[src/rtl/des_ks_if.sv]
// Bundle of key-schedule request and subkey stream signals between the DES key store and the round engine.
interface des_ks_if #(
    parameter int NUM_KEYS = 3,
    parameter int SEL_W    = 2
);
    logic [64*NUM_KEYS-1:0] key_in;
    logic [SEL_W-1:0]       key_sel;
    logic                   decrypt;
    logic                   start;
    logic                   subkey_ready;
    logic [47:0]            subkey;
    logic                   subkey_valid;
    logic [3:0]             round;
    logic                   busy;
    logic                   done;
    logic                   sel_err;

    modport master (
        output key_in, key_sel, decrypt, start, subkey_ready,
        input  subkey, subkey_valid, round, busy, done, sel_err
    );

    modport slave (
        input  key_in, key_sel, decrypt, start, subkey_ready,
        output subkey, subkey_valid, round, busy, done, sel_err
    );
endinterface

[src/rtl/des_key_schedule.sv]
// Sequential DES key schedule: PC-1 of a selected key, then sixteen PC-2 subkeys streamed
// one per handshake in encrypt (K1..K16) or decrypt (K16..K1) order.
module des_key_schedule #(
    parameter int NUM_KEYS = 3,
    parameter int SEL_W    = 2
) (
    input  logic       clk,
    input  logic       rst,
    des_ks_if.slave    ks,
    output logic [1:0] state_o
);
    typedef enum logic [1:0] {
        S_IDLE = 2'd0,
        S_RUN  = 2'd1,
        S_FIN  = 2'd2
    } state_t;

    localparam int PC1 [56] = '{
        57, 49, 41, 33, 25, 17,  9,  1, 58, 50, 42, 34, 26, 18,
        10,  2, 59, 51, 43, 35, 27, 19, 11,  3, 60, 52, 44, 36,
        63, 55, 47, 39, 31, 23, 15,  7, 62, 54, 46, 38, 30, 22,
        14,  6, 61, 53, 45, 37, 29, 21, 13,  5, 28, 20, 12,  4
    };

    localparam int PC2 [48] = '{
        14, 17, 11, 24,  1,  5,  3, 28, 15,  6, 21, 10,
        23, 19, 12,  4, 26,  8, 16,  7, 27, 20, 13,  2,
        41, 52, 31, 37, 47, 55, 30, 40, 51, 45, 33, 48,
        44, 49, 39, 56, 34, 53, 46, 42, 50, 36, 29, 32
    };

    function automatic logic [55:0] pc1(input logic [63:0] k);
        logic [55:0] r;
        r = '0;
        for (int i = 0; i < 56; i++) r[55-i] = k[64-PC1[i]];
        return r;
    endfunction

    function automatic logic [47:0] pc2(input logic [55:0] cd);
        logic [47:0] r;
        r = '0;
        for (int j = 0; j < 48; j++) r[47-j] = cd[56-PC2[j]];
        return r;
    endfunction

    // Encrypt rotates left, decrypt undoes the same schedule by rotating right.
    function automatic logic [55:0] rot_cd(input logic [55:0] cd, input logic dec, input logic one);
        logic [27:0] c;
        logic [27:0] d;
        c = cd[55:28];
        d = cd[27:0];
        if (!dec && one) begin
            c = {c[26:0], c[27]};
            d = {d[26:0], d[27]};
        end else if (!dec) begin
            c = {c[25:0], c[27:26]};
            d = {d[25:0], d[27:26]};
        end else if (one) begin
            c = {c[0], c[27:1]};
            d = {d[0], d[27:1]};
        end else begin
            c = {c[1:0], c[27:2]};
            d = {d[1:0], d[27:2]};
        end
        return {c, d};
    endfunction

    state_t      state_q, state_d;
    logic [55:0] cd_q, cd_d;
    logic        dec_q, dec_d;
    logic [3:0]  round_q, round_d;
    logic [47:0] subkey_q, subkey_d;
    logic        sel_err_q, sel_err_d;

    logic [63:0] sel_key;
    logic [55:0] pc1_out;
    logic [3:0]  nxt_round;
    logic        one_step;
    logic        sel_ok;

    always_ff @(posedge clk) begin
        if (rst) begin
            state_q   <= S_IDLE;
            cd_q      <= '0;
            dec_q     <= 1'b0;
            round_q   <= '0;
            subkey_q  <= '0;
            sel_err_q <= 1'b0;
        end else begin
            state_q   <= state_d;
            cd_q      <= cd_d;
            dec_q     <= dec_d;
            round_q   <= round_d;
            subkey_q  <= subkey_d;
            sel_err_q <= sel_err_d;
        end
    end

    // Handshake: a subkey transfers on a rising edge where subkey_valid and subkey_ready are both high;
    // while ready is low the subkey, round and C/D hold, and valid never drops mid-run.
    always_comb begin
        state_d   = state_q;
        cd_d      = cd_q;
        dec_d     = dec_q;
        round_d   = round_q;
        subkey_d  = subkey_q;
        sel_err_d = 1'b0;
        sel_key   = '0;
        for (int k = 0; k < NUM_KEYS; k++) begin
            if (ks.key_sel == SEL_W'(k)) sel_key = ks.key_in[64*k +: 64];
        end
        sel_ok    = int'(ks.key_sel) < NUM_KEYS;
        pc1_out   = pc1(sel_key);
        nxt_round = round_q + 4'd1;
        one_step  = (nxt_round == 4'd1) || (nxt_round == 4'd8) || (nxt_round == 4'd15);

        case (state_q)
            S_RUN: begin
                if (ks.subkey_ready) begin
                    if (round_q == 4'd15) begin
                        state_d = S_FIN;
                    end else begin
                        cd_d     = rot_cd(cd_q, dec_q, one_step);
                        round_d  = nxt_round;
                        subkey_d = pc2(cd_d);
                    end
                end
            end
            default: begin
                // FIN lasts one cycle and behaves like IDLE for a new start.
                if (state_q == S_FIN) state_d = S_IDLE;
                if (ks.start) begin
                    if (sel_ok) begin
                        state_d  = S_RUN;
                        dec_d    = ks.decrypt;
                        round_d  = '0;
                        cd_d     = ks.decrypt ? pc1_out : rot_cd(pc1_out, 1'b0, 1'b1);
                        subkey_d = pc2(cd_d);
                    end else begin
                        sel_err_d = 1'b1;
                    end
                end
            end
        endcase
    end

    assign ks.subkey       = subkey_q;
    assign ks.subkey_valid = (state_q == S_RUN);
    assign ks.round        = round_q;
    assign ks.busy         = (state_q != S_IDLE);
    assign ks.done         = (state_q == S_FIN);
    assign ks.sel_err      = sel_err_q;
    assign state_o         = state_q;
endmodule

[src/flat_wrapper.sv]
// flat-port wrapper written by rule: the top's interface ports become plain ports
module des_key_schedule_flat 
#(
    parameter int NUM_KEYS = 3,
    parameter int SEL_W    = 2
)
  (clk, rst, state_o, ks_key_in, ks_key_sel, ks_decrypt, ks_start, ks_subkey_ready, ks_subkey, ks_subkey_valid, ks_round, ks_busy, ks_done, ks_sel_err);
  des_ks_if #(.NUM_KEYS(NUM_KEYS), .SEL_W(SEL_W)) ks_i ();
  input  logic clk;
  input  logic rst;
  output logic [1:0] state_o;
  input wire logic [$bits(ks_i.key_in)-1:0] ks_key_in;
  input wire logic [$bits(ks_i.key_sel)-1:0] ks_key_sel;
  input wire logic [$bits(ks_i.decrypt)-1:0] ks_decrypt;
  input wire logic [$bits(ks_i.start)-1:0] ks_start;
  input wire logic [$bits(ks_i.subkey_ready)-1:0] ks_subkey_ready;
  output wire logic [$bits(ks_i.subkey)-1:0] ks_subkey;
  output wire logic [$bits(ks_i.subkey_valid)-1:0] ks_subkey_valid;
  output wire logic [$bits(ks_i.round)-1:0] ks_round;
  output wire logic [$bits(ks_i.busy)-1:0] ks_busy;
  output wire logic [$bits(ks_i.done)-1:0] ks_done;
  output wire logic [$bits(ks_i.sel_err)-1:0] ks_sel_err;
  assign ks_i.key_in = ks_key_in;
  assign ks_i.key_sel = ks_key_sel;
  assign ks_i.decrypt = ks_decrypt;
  assign ks_i.start = ks_start;
  assign ks_i.subkey_ready = ks_subkey_ready;
  assign ks_subkey = ks_i.subkey;
  assign ks_subkey_valid = ks_i.subkey_valid;
  assign ks_round = ks_i.round;
  assign ks_busy = ks_i.busy;
  assign ks_done = ks_i.done;
  assign ks_sel_err = ks_i.sel_err;
  des_key_schedule #(.NUM_KEYS(NUM_KEYS), .SEL_W(SEL_W)) u_core (.clk(clk), .rst(rst), .ks(ks_i), .state_o(state_o));
endmodule
[config.mk]
export PLATFORM = asap7
export DESIGN_NAME = des_key_schedule_flat
export DESIGN_NICKNAME = d
export VERILOG_FILES = /design/src/rtl/des_ks_if.sv /design/src/rtl/des_key_schedule.sv /design/src/flat_wrapper.sv
export SDC_FILE = /design/constraint.sdc
export NUM_CORES = 1
export LEC_CHECK = 0
export BUFFER_PORTS_ARGS = -buffer_cell BUFx2_ASAP7_75t_R
export CORE_MARGIN = 1.2
export CORE_UTILIZATION = 40
export CORNER = WC
export DETAILED_ROUTE_END_ITERATION = 10
export PLACE_DENSITY_LB_ADDON = 0.3
export SKIP_CTS_REPAIR_TIMING = 1
export SLEW_MARGIN = 20
export SYNTH_ARGS = -nofsm -noshare
export SYNTH_HDL_FRONTEND = slang
export SYNTH_SLANG_ARGS = --single-unit
[constraint.sdc]
# times in ps, capacitances in fF
create_clock -name clk -period 529 [get_ports clk]
set_clock_uncertainty 5 [all_clocks]
set_input_delay 79.35 -clock clk [delete_from_list [all_inputs] [get_ports clk]]
set_output_delay 79.35 -clock clk [all_outputs]
set_load 2 [all_outputs]
==> results.md, run 1 <==
* # IOs at 257
* Hold crit path type: in -> reg
* R2R depth at 6
* Min Clock Period, post-route at 501.9 ps
* ANT cells at 0
* Clk pwr share at 20.9%
* PortBufs at 232
* Yosys reg bits at 64
* Chip height at 18.64 um
* Worst EP arrival at 418 ps
* Tightest hold margin at 20.57 ps
* Max-slew violations at 0
* Critical path type: reg -> out
* Clock root cell: BUFx4
* Crit start category: register
* Post-DP HPWL at 2399 um
* Critical R2R Launch: u_core.ks.round[0]
* Outcome: finished clean
* Hold Path Sink: u_core.ks.sel_err
* CTS H-Tree Depth at 3
* Final Net Count at 1,260
* Gate power share at 45.0%
* Data required, critical path at 445 ps
* Initial core utilization at 41.02%
* RR Endpoint: u_core.cd_q[51]
* Post-Syn Area per Cell at 0.1122 um2
* Switching share of power at 35.05%
* Overflow left after global routing at 0
* Placement Cell Area at 117.1 um2
* Fillcell total at 1,396
* Vias in the first global route at 8,601
* CTS buffer count at 9
* Hold Path Origin: ks_start
* Total Routed Length at 3082 um
* CTS Sinks at 64
* Via count at 9,684
* Slew @ Worst Pin at 240.0 ps
* Final instance area at 118.9 um2
* Seq/Total Area, Yosys at 17.69%
* Cell variety after synth at 39
* Area added between synthesis and finish at 12.67%
* Drt pass-1 iters at 4
* Die footprint at 347.5 um2
* Placed cells at 1,168
* Vias per inst at 8.179
* Fmax at 1992 MHz
* Drt wl/cell at 2.603 um
* Max-cap violations at 0
* WHS Path Cells at 2
* DR iter-0 viols at 432
* Post-route ant nets at 0
* Drt drc at 0
* Seq pwr share at 34.1%
* Core area at 257.2 um2
* Non-Filler Instances at 1,184
* Final period util at 94.88%
* Later-pin clock latency in the skew report at 91 ps
* Pwr Density at 3400 nW/um2
* Internal at 261.1 uW
* Clock Pin Slew Worst Setup and Hold Paths at 34 ps
* GPL Wtd Cong at 0.6003
* Net Count, Synth at 1,139
* Post-Syn Area at 105.5 um2
* Final TNS setup at 0 ps
* Critical-path maximum fanout at 8
* Top FF cell, synth: DFFHQNx1
* Total setup violations reported at the end of the flow at 0
* Worst setup EP type: output pin
* Psw at 141.7 uW
* VDD IR max at 0.001193 V
* Rows at 59
* Final hold vios at 0
* Syn Inst Count at 940
* CTS tree: done
* Clock buffer depth at 2
* Flop2flop setup slack at 42 ps
* RSZ-0062 raised after global routing: no
* Largest net degree at the start of global routing at 75
* Slew HR at 25.01%
* Die X at 18.64 um
* GRT Total Usage at 10.32%
* Wire length of the first global-routing pass at 4601 um
* Ys async rst share at 0%
* Share of cells above drive strength 1 at 43.71%
* Syn. warnings at 1
* Leakage at 1387 nW
==> per-stage QoR <==
stage / util [%] / power [mW] / setup WS, ps
after global placement: 45.54 / 0.3222 / 45.02
after detailed placement: 45.54 / 0.3228 / 41.46
after floorplan: - / 0.2895 / 96.29
after CTS: 46.22 / 0.4034 / 25.15
final: 46.22 / 0.4042 / 27.08
after global routing: 46.22 / 0.4178 / 1.229
==> critical path, cell delays in order, from the launching register on <==
cell and delay [ps]:
DFFHQNx1 108, INVx2 32, NAND2x1 62, INVx1 34, BUFx2 47, BUFx2 41
==> cell usage in the layout (no fill, tap or decap), types with 8 or more instances in the layout <==
cell / instances
BUFx4: 9
OA21x2: 53
AND3x1: 55
BUFx3: 8
OA211x2: 39
AO21x1: 117
OR3x1: 16
DFFHQNx1: 63
AOI21x1: 9
BUFx2: 248
NAND2x1: 80
INVx1: 68
AND2x2: 61
AO22x1: 30
AOI211x1: 38
AO221x1: 86
==> registers in the layout (all words and copies together), names as in the netlist <==
name               count
u_core.ks.round        4
u_core.cd_q           55
u_core.state_o         2
u_core.ks.subkey       1
u_core.dec_q           1
u_core.ks.sel_err      1
==> cells by family after synthesis <==
family | synth area share (%)
simple gates | 20.26
xor+xnor | 0.1658
flops | 17.69
compound gates | 47.31
buf+inv | 14.58
==> synth_stat cells (9+ instances only) <==
cell / n / share of area (%)
OR3x1: 16 / 1.3
AO21x1: 117 / 9.7
BUFx2: 132 / 9.1
AOI211x1: 38 / 6.3
AND2x2: 61 / 5.1
AO221x1: 86 / 12
OA211x2: 39 / 4.3
INVx1: 71 / 2.9
AO22x1: 30 / 3.7
OA21x2: 53 / 5.1
AOI21x1: 9 / 1.0
AND3x1: 55 / 4.6
DFFHQNx1: 64 / 18
NAND2x1: 80 / 6.6
BUFx3: 16 / 1.3
==> power by group through the flow <==
| stage | registers (mW) | logic (mW) | clock network, mW |
|---|---|---|---|
| final | 0.138 | 0.182 | 0.0843 |
| after floorplan | 0.140 | 0.149 | 0 |
| after CTS | 0.138 | 0.181 | 0.0845 |
| after global routing | 0.139 | 0.191 | 0.0885 |
| after global placement | 0.142 | 0.180 | 0 |
| after detailed placement | 0.142 | 0.181 | 0 |
==> how the worst max path moves through the flow <==
stage	startpoint	to	slack (ps)	cells past startpoint
6_report	u_core.state_o[0]	ks_subkey_valid	27	5
5_1_grt	u_core.state_o[0]	ks_subkey_valid	1	5
4_1_cts	u_core.state_o[0]	ks_subkey_valid	25	5
3_5_place_dp	ks_key_sel[1]	u_core.cd_q[11]	41	7
3_3_place_gp	ks_key_sel[1]	u_core.cd_q[11]	45	7
2_1_floorplan	u_core.ks.round[1]	u_core.cd_q[31]	96	8
==> area by class of cell <==
cell class,instances,area [um2],share of cell area (%)
flip-flops and latches,64,18.69,15.72
clock inverters,1,0.07290,0.06133
clock buffers,15,1.662,1.398
repair buffers,266,20.19,16.99
well taps,118,3.441,2.895
multi-input cells,646,71.46,60.11
inverters,74,3.353,2.821
==> layer usage <==
metal	track usage [%]	wire length, um	vias to the layer above	part of all wire [%]
M1	-	-	3680	-
M3	17.93	1308	799	42
M2	24.72	1137	5085	37
M4	5.616	514	118	17
M7	0	0	-	0
M6	0	1	0	0.032
M5	2.678	121	2	3.9
Note: power is estimated with default switching activity, not from simulation.
==> run 2, diff against run 1 <==
--- a/config.mk
+++ b/config.mk
@@ -6,10 +6,10 @@
 export NUM_CORES = 1
 export LEC_CHECK = 0
 export BUFFER_PORTS_ARGS = -buffer_cell BUFx2_ASAP7_75t_R
-export CORE_MARGIN = 1.2
-export CORE_UTILIZATION = 40
+export CORE_UTILIZATION = 45
 export CORNER = WC
 export DETAILED_ROUTE_END_ITERATION = 10
+export GPL_TIMING_DRIVEN = 0
 export PLACE_DENSITY_LB_ADDON = 0.3
 export SKIP_CTS_REPAIR_TIMING = 1
 export SLEW_MARGIN = 20
==> run 2 against run 1 <==
  * Count of clock-buffer cells in the layout is the same
  * Clock power rose by 3.6%
  * Final cell count grew 9.7%
  * Combinational power grew 10%
  * Register-to-register slack improved by 6 ps
  * Global-route usage is 3.3 points higher
  * Non-clock buffer count up 121
  * First-iteration DRC count fell by 7.9%
  * Routed wire length increased by 13%
  * Flip-flop and latch count did not move
==> results.md, run 2 (synthesized netlist as in run 1, its figures left out) <==
* Outcome: finished clean (unchanged)
* Overflow left after global routing at 0 (unchanged)
* GRT Total Usage at 13.57% (was 10.32%)
* CP Cell Sequence: INVx2 > NAND2x1 > INVx1 > BUFx2 (was INVx2 > NAND2x1 > INVx1 > BUFx2 > BUFx2)
* Most frequent cells in the layout: BUFx2, AO21x1, AO221x1 (unchanged)
* Leakage at 1563 nW (was 1387 nW)
* Clock buffer depth at 2 (unchanged)
* Pwr Density at 3348 nW/um2 (was 3400 nW/um2)
* Routed length on M4 at 585 um (was 514 um)
* Core area at 231.1 um2 (was 257.2 um2)
* Critical-path maximum fanout at 7 (was 8)
* Post-DP HPWL at 2835 um (was 2399 um)
* Die footprint at 299.7 um2 (was 347.5 um2)
* Area added between synthesis and finish at 20.74% (was 12.67%)
* WHS Path Cells at 2 (unchanged)
* Final Net Count at 1,381 (was 1,260)
* Fmax at 2019 MHz (was 1992 MHz)
* Hold crit path type: in -> reg (unchanged)
* Final TNS setup at 0 ps (unchanged)
* Slew @ Worst Pin at 130.6 ps (was 240.0 ps)
* CTS buffer count at 9 (unchanged)
* Critical-path top delay cell: DFFHQNx1 (unchanged)
* Max reg flops at 55 (unchanged)
* Vias in the first global route at 9,583 (was 8,601)
* PortBufs at 231 (was 232)
* Worst setup EP type: output pin (unchanged)
* Max-slew violations at 0 (unchanged)
* CTS Sinks at 64 (unchanged)
* WL M2 at 1152 um (was 1137 um)
* Via count at 10,580 (was 9,684)
* GPL Wtd Cong at 0.6334 (was 0.6003)
* Data required, critical path at 445 ps (about the same)
* Total setup violations reported at the end of the flow at 0 (unchanged)
* Initial core utilization at 45.66% (was 41.02%)
* # IOs at 257 (unchanged)
* VDD IR max at 0.001246 V (was 0.001193 V)
* Most common cell after layout, fill and taps aside: BUFx2 (unchanged)
* Clock root cell: BUFx4 (unchanged)
* Largest net degree at the start of global routing at 11 (was 75)
* Rows at 56 (was 59)
* Drt pass-1 iters at 4 (unchanged)
* Die X at 17.31 um (was 18.64 um)
* Post-route ant nets at 0 (unchanged)
* Largest Register: u_core.cd_q (unchanged)
* Total Routed Length at 3473 um (was 3082 um)
* Clock Pin Slew Worst Setup and Hold Paths at 33 ps (was 34 ps)
* Drt wl/cell at 2.674 um (was 2.603 um)
* R2R depth at 8 (was 6)
* Worst EP arrival at 411 ps (was 418 ps)
* Critical path type: reg -> out (unchanged)
* Later-pin clock latency in the skew report at 93 ps (was 91 ps)
* Slew HR at 59.18% (was 25.01%)
* CTS tree: done (unchanged)
* Wire length of the first global-routing pass at 5181 um (was 4601 um)
* Crit. path cell count at 4 (was 5)
* CP bufs+invs at 3 (was 4)
* Share of cells above drive strength 1 at 49.12% (was 43.71%)
* Vias per inst at 8.146 (was 8.179)
* Final hold vios at 0 (unchanged)
* Drt drc at 0 (unchanged)
* Crit start category: register (unchanged)
* Highest metal used: M5 (was M6)
* Max-cap violations at 0 (unchanged)
* CTS H-Tree Depth at 3 (unchanged)
* Worst path max stage delay at 109 ps (was 108 ps)
* ANT cells at 0 (unchanged)
* M3 WL at 1613 um (was 1308 um)
* RSZ-0062 raised after global routing: no (unchanged)
* Power consumption at 426.5 uW (was 404.2 uW)
* DR iter-0 viols at 398 (was 432)
* Top delay family on crit path: buffers and inverters (unchanged)
* Chip height at 17.31 um (was 18.64 um)
* Min Clock Period, post-route at 495.3 ps (was 501.9 ps)
* Final period util at 93.62% (was 94.88%)
## run 2: through the flow
step	setup slack [ps]	instance area (um2)	std cells	hold slack [ps]	utilization, %
finish	33.73	127.4	1299	19.66	55.13
global route	18.24	127.4	1299	15.83	55.13
CTS	41.67	127.4	1299	18.11	55.13
detailed placement	57.23	125.6	1283	105.1	54.36
global placement	57.98	125.6	1283	103.7	54.36
floorplan	96.29	105.5	940	85.40	-
## run 2: layout make-up
class | count | area (um2)
fill | 1345 | 103.7
multi-input combinational | 646 | 71.46
sequential | 64 | 18.66
timing repair buffer | 231 | 16.84
buffer | 156 | 12.10
inverter | 74 | 3.281
tap | 112 | 3.266
clock buffer | 15 | 1.706
clock inverter | 1 | 0.07290
## run 2: power breakdown
group	switching (mW)	total (mW)	internal, mW
combinational	0.0978	0.201	0.102
clock	0.0422	0.0873	0.0450
sequential	0.0102	0.138	0.128
## run 2: path summary, 6_finish.rpt
| path | startpoint | slack, ps | end |
|---|---|---|---|
| worst max-delay path | u_core.state_o[0] | 34 | ks_subkey_valid |
| worst min register to register | u_core.cd_q[28] | 109 | u_core.cd_q[28] |
| worst min-delay path | ks_start | 20 | u_core.ks.sel_err |
| worst max register to register | u_core.ks.round[1] | 47 | u_core.cd_q[17] |
## run 2: worst reg2reg max path, delay by kind of cell (launching register included)
kind | cells | stage delay [ps]
DFF | 1 | 109
AOI/OAI and AO/OA | 4 | 164
and+or+nand+nor | 1 | 48
buffers and inverters | 3 | 158
## run 2: layer usage
| layer | vias to the layer above | track usage [%] |
|---|---|---|
| M1 | 3922 | - |
| M3 | 1019 | 26.98 |
| M7 | - | 0 |
| M2 | 5497 | 29.98 |
| M4 | 144 | 5.968 |
| M6 | 0 | 0 |
| M5 | 0 | 3.235 |
==> run 3, diff against run 2 <==
--- a/config.mk
+++ b/config.mk
@@ -5,6 +5,7 @@
 export SDC_FILE = /design/constraint.sdc
 export NUM_CORES = 1
 export LEC_CHECK = 0
+export ABC_AREA = 1
 export BUFFER_PORTS_ARGS = -buffer_cell BUFx2_ASAP7_75t_R
 export CORE_UTILIZATION = 45
 export CORNER = WC
==> run 3 against run 2 <==
  * Count of clock-buffer cells in the layout shrank 4
  * Fmax shrank 2.8%
  * Final cell count grew 24%
  * Worst hold slack lost 13 ps
  * Routed wire length grew 0.81%
  * Synthesized cell count grew 33%
  * Flip-flop and latch count is the same
  * Via count grew 8.5%
  * Die area grew 22%
  * Register-to-register slack lost 22 ps
  * Utilization shrank 1.0 points
  * Largest power group unchanged
==> results.md, run 3 <==
* ANT cells at 0 (unchanged)
* VDD IR max at 0.001428 V (was 0.001246 V)
* Final hold vios at 0 (unchanged)
* Via count at 11,480 (was 10,580)
* Overflow left after global routing at 0 (unchanged)
* CTS buffer count at 9 (unchanged)
* Critical path type: reg -> out (unchanged)
* DR iter-0 viols at 178 (was 398)
* Share of cells above drive strength 1 at 29.81% (was 49.12%)
* PortBufs at 230 (was 231)
* Fmax at 1963 MHz (was 2019 MHz)
* Most common cell after layout, fill and taps aside: AOI21x1 (was BUFx2)
* Seq/Total Area, Yosys at 14.20% (was 17.69%)
* Synth area leaders: AOI21x1, NAND2x1, DFFHQNx1 (was DFFHQNx1, AO221x1, AO21x1)
* Total Routed Length at 3501 um (was 3473 um)
* Outcome: finished clean (unchanged)
* # IOs at 257 (unchanged)
* Top FF cell, synth: DFFHQNx1 (unchanged)
* Die X at 19.09 um (was 17.31 um)
* Top cells by count, synth: AOI21x1, NAND2x1, AND3x1 (was BUFx2, AO21x1, AO221x1)
* Crit start category: register (unchanged)
* Core area at 284.7 um2 (was 231.1 um2)
* Drt drc at 0 (unchanged)
* Max reg flops at 55 (unchanged)
* Post-Syn Area at 131.4 um2 (was 105.5 um2)
* Max-slew violations at 0 (unchanged)
* Syn. warnings at 1 (unchanged)
* Slew HR at 66.07% (was 59.18%)
* Max-cap violations at 0 (unchanged)
* Largest net degree at the start of global routing at 13 (was 11)
* Post-DP HPWL at 2847 um (was 2835 um)
* Flop2flop setup slack at 25 ps (was 47 ps)
* Die footprint at 364.4 um2 (was 299.7 um2)
* CTS tree: done (unchanged)
* Post-Syn Area per Cell at 0.1055 um2 (was 0.1122 um2)
* Area leader, netlist: AOI21x1 (was DFFHQNx1)
* Largest Register: u_core.cd_q (unchanged)
* Drt pass-1 iters at 4 (unchanged)
* Ys async rst share at 0% (unchanged)
* Net Count, Synth at 1,445 (was 1,139)
* Worst setup EP type: output pin (unchanged)
* CTS H-Tree Depth at 3 (unchanged)
* R2R depth at 9 (was 8)
* Drt wl/cell at 2.165 um (was 2.674 um)
* Wire length of the first global-routing pass at 5385 um (was 5181 um)
* Worst setup margin at 19.61 ps (was 33.73 ps)
* WHS Path Cells at 2 (unchanged)
* Cell variety after synth at 23 (was 39)
* Yosys reg bits at 64 (unchanged)
* Rows at 62 (was 56)
* Pwr Density at 4023 nW/um2 (was 3348 nW/um2)
* Clock buffer depth at 2 (unchanged)
* Clock root cell: BUFx4 (unchanged)
* Hold crit path type: in -> reg (unchanged)
* Final period util at 96.29% (was 93.62%)
* Most frequent cells in the layout: AOI21x1, BUFx2, NAND2x1 (was BUFx2, AO21x1, AO221x1)
* Post-route ant nets at 0 (unchanged)
* Min Clock Period, post-route at 509.4 ps (was 495.3 ps)
* GPL Wtd Cong at 0.5903 (was 0.6334)
* Power consumption at 620.0 uW (was 426.5 uW)
* Final Net Count at 1,687 (was 1,381)
* Non-Filler Instances at 1,617 (was 1,299)
* Data required, critical path at 445 ps (about the same)
* CTS Sinks at 64 (unchanged)
* Area added between synthesis and finish at 17.27% (was 20.74%)
* Syn Inst Count at 1,246 (was 940)
* Chip height at 19.09 um (was 17.31 um)
* Initial core utilization at 46.15% (was 45.66%)
* Vias in the first global route at 10,640 (was 9,583)
* Later-pin clock latency in the skew report at 96 ps (was 93 ps)
* Total setup violations reported at the end of the flow at 0 (unchanged)
* Top-count cell post-synth: AOI21x1 (was BUFx2)
* Clock Pin Slew Worst Setup and Hold Paths at 40 ps (was 33 ps)
* Leakage at 1702 nW (was 1563 nW)
* Area share of the largest cell type after synthesis at 35.41% (was 17.69%)
* Pre-CTS setup slack at 19.33 ps (was 57.23 ps)
* GRT Total Usage at 11.58% (was 13.57%)
* Vias per inst at 7.102 (was 8.146)
* Critical-path maximum fanout at 10 (was 7)
* Slew @ Worst Pin at 108.6 ps (was 130.6 ps)
* Placed cells at 1,600 (was 1,283)
* Worst EP arrival at 425 ps (was 411 ps)
* RSZ-0062 raised after global routing: no (unchanged)
==> run 3: per-stage QoR <==
step / hold WS [ps] / util (%) / TNS [ps] / area (um2)
finish: 6.994 / 54.13 / 0 / 154.1
global route: 3.333 / 54.13 / 0 / 154.1
CTS: 5.764 / 54.08 / -38.38 / 154.0
detailed placement: 97.34 / 53.31 / 0 / 151.8
global placement: 95.95 / 53.31 / 0 / 151.8
floorplan: 79.69 / - / 0 / 131.4
==> run 3: power by group <==
part	leakage, nW	internal [mW]	switching, mW
Clock	40.7	0.0570	0.0487
Combinational	1490	0.135	0.224
Sequential	176	0.140	0.0135
Total	1700	0.333	0.286
==> run 3: worst max-delay path, cell delays in order, from the launching register on <==
cell and delay [ps]:
DFFHQNx1 100, INVx3 32, NAND2x2 23, BUFx4f 42, INVx2 34, BUFx4f 51
BUFx2 42
==> run 3: kinds of logic (layout without fill, tap and decap cells) <==
group	Yosys count	in the layout	synth area share, %
compound gates	408	408	36.09
buf+inv	291	538	14.30
flops	64	64	14.20
simple gates	483	483	35.41
==> run 3: cell type report <==
| type | instances | area (um2) |
|---|---|---|
| buffer | 161 | 12.76 |
| sequential | 64 | 18.66 |
| fill | 1688 | 130.6 |
| clock inverter | 5 | 0.3937 |
| clock buffer | 11 | 1.793 |
| multi-input combinational | 891 | 93.97 |
| timing repair buffer | 231 | 16.84 |
| inverter | 130 | 6.094 |
| tap | 124 | 3.616 |
==> run 3: path summary, 6_finish.rpt <==
path                        to                from
max            ks_subkey_valid   u_core.state_o[0]
min          u_core.ks.sel_err            ks_start
max reg2reg    u_core.cd_q[38]  u_core.ks.round[0]
min reg2reg    u_core.cd_q[16]     u_core.cd_q[16]
==> run 3: per-layer routing <==
| layer | wire length, um | track usage [%] | part of all wire, % |
|---|---|---|---|
| M4 | 370 | 3.665 | 11 |
| M7 | 0 | 0 | 0 |
| M3 | 1635 | 22.77 | 47 |
| M6 | 0 | 0 | 0 |
| M5 | 149 | 3.482 | 4.3 |
| M2 | 1346 | 26.46 | 38 |
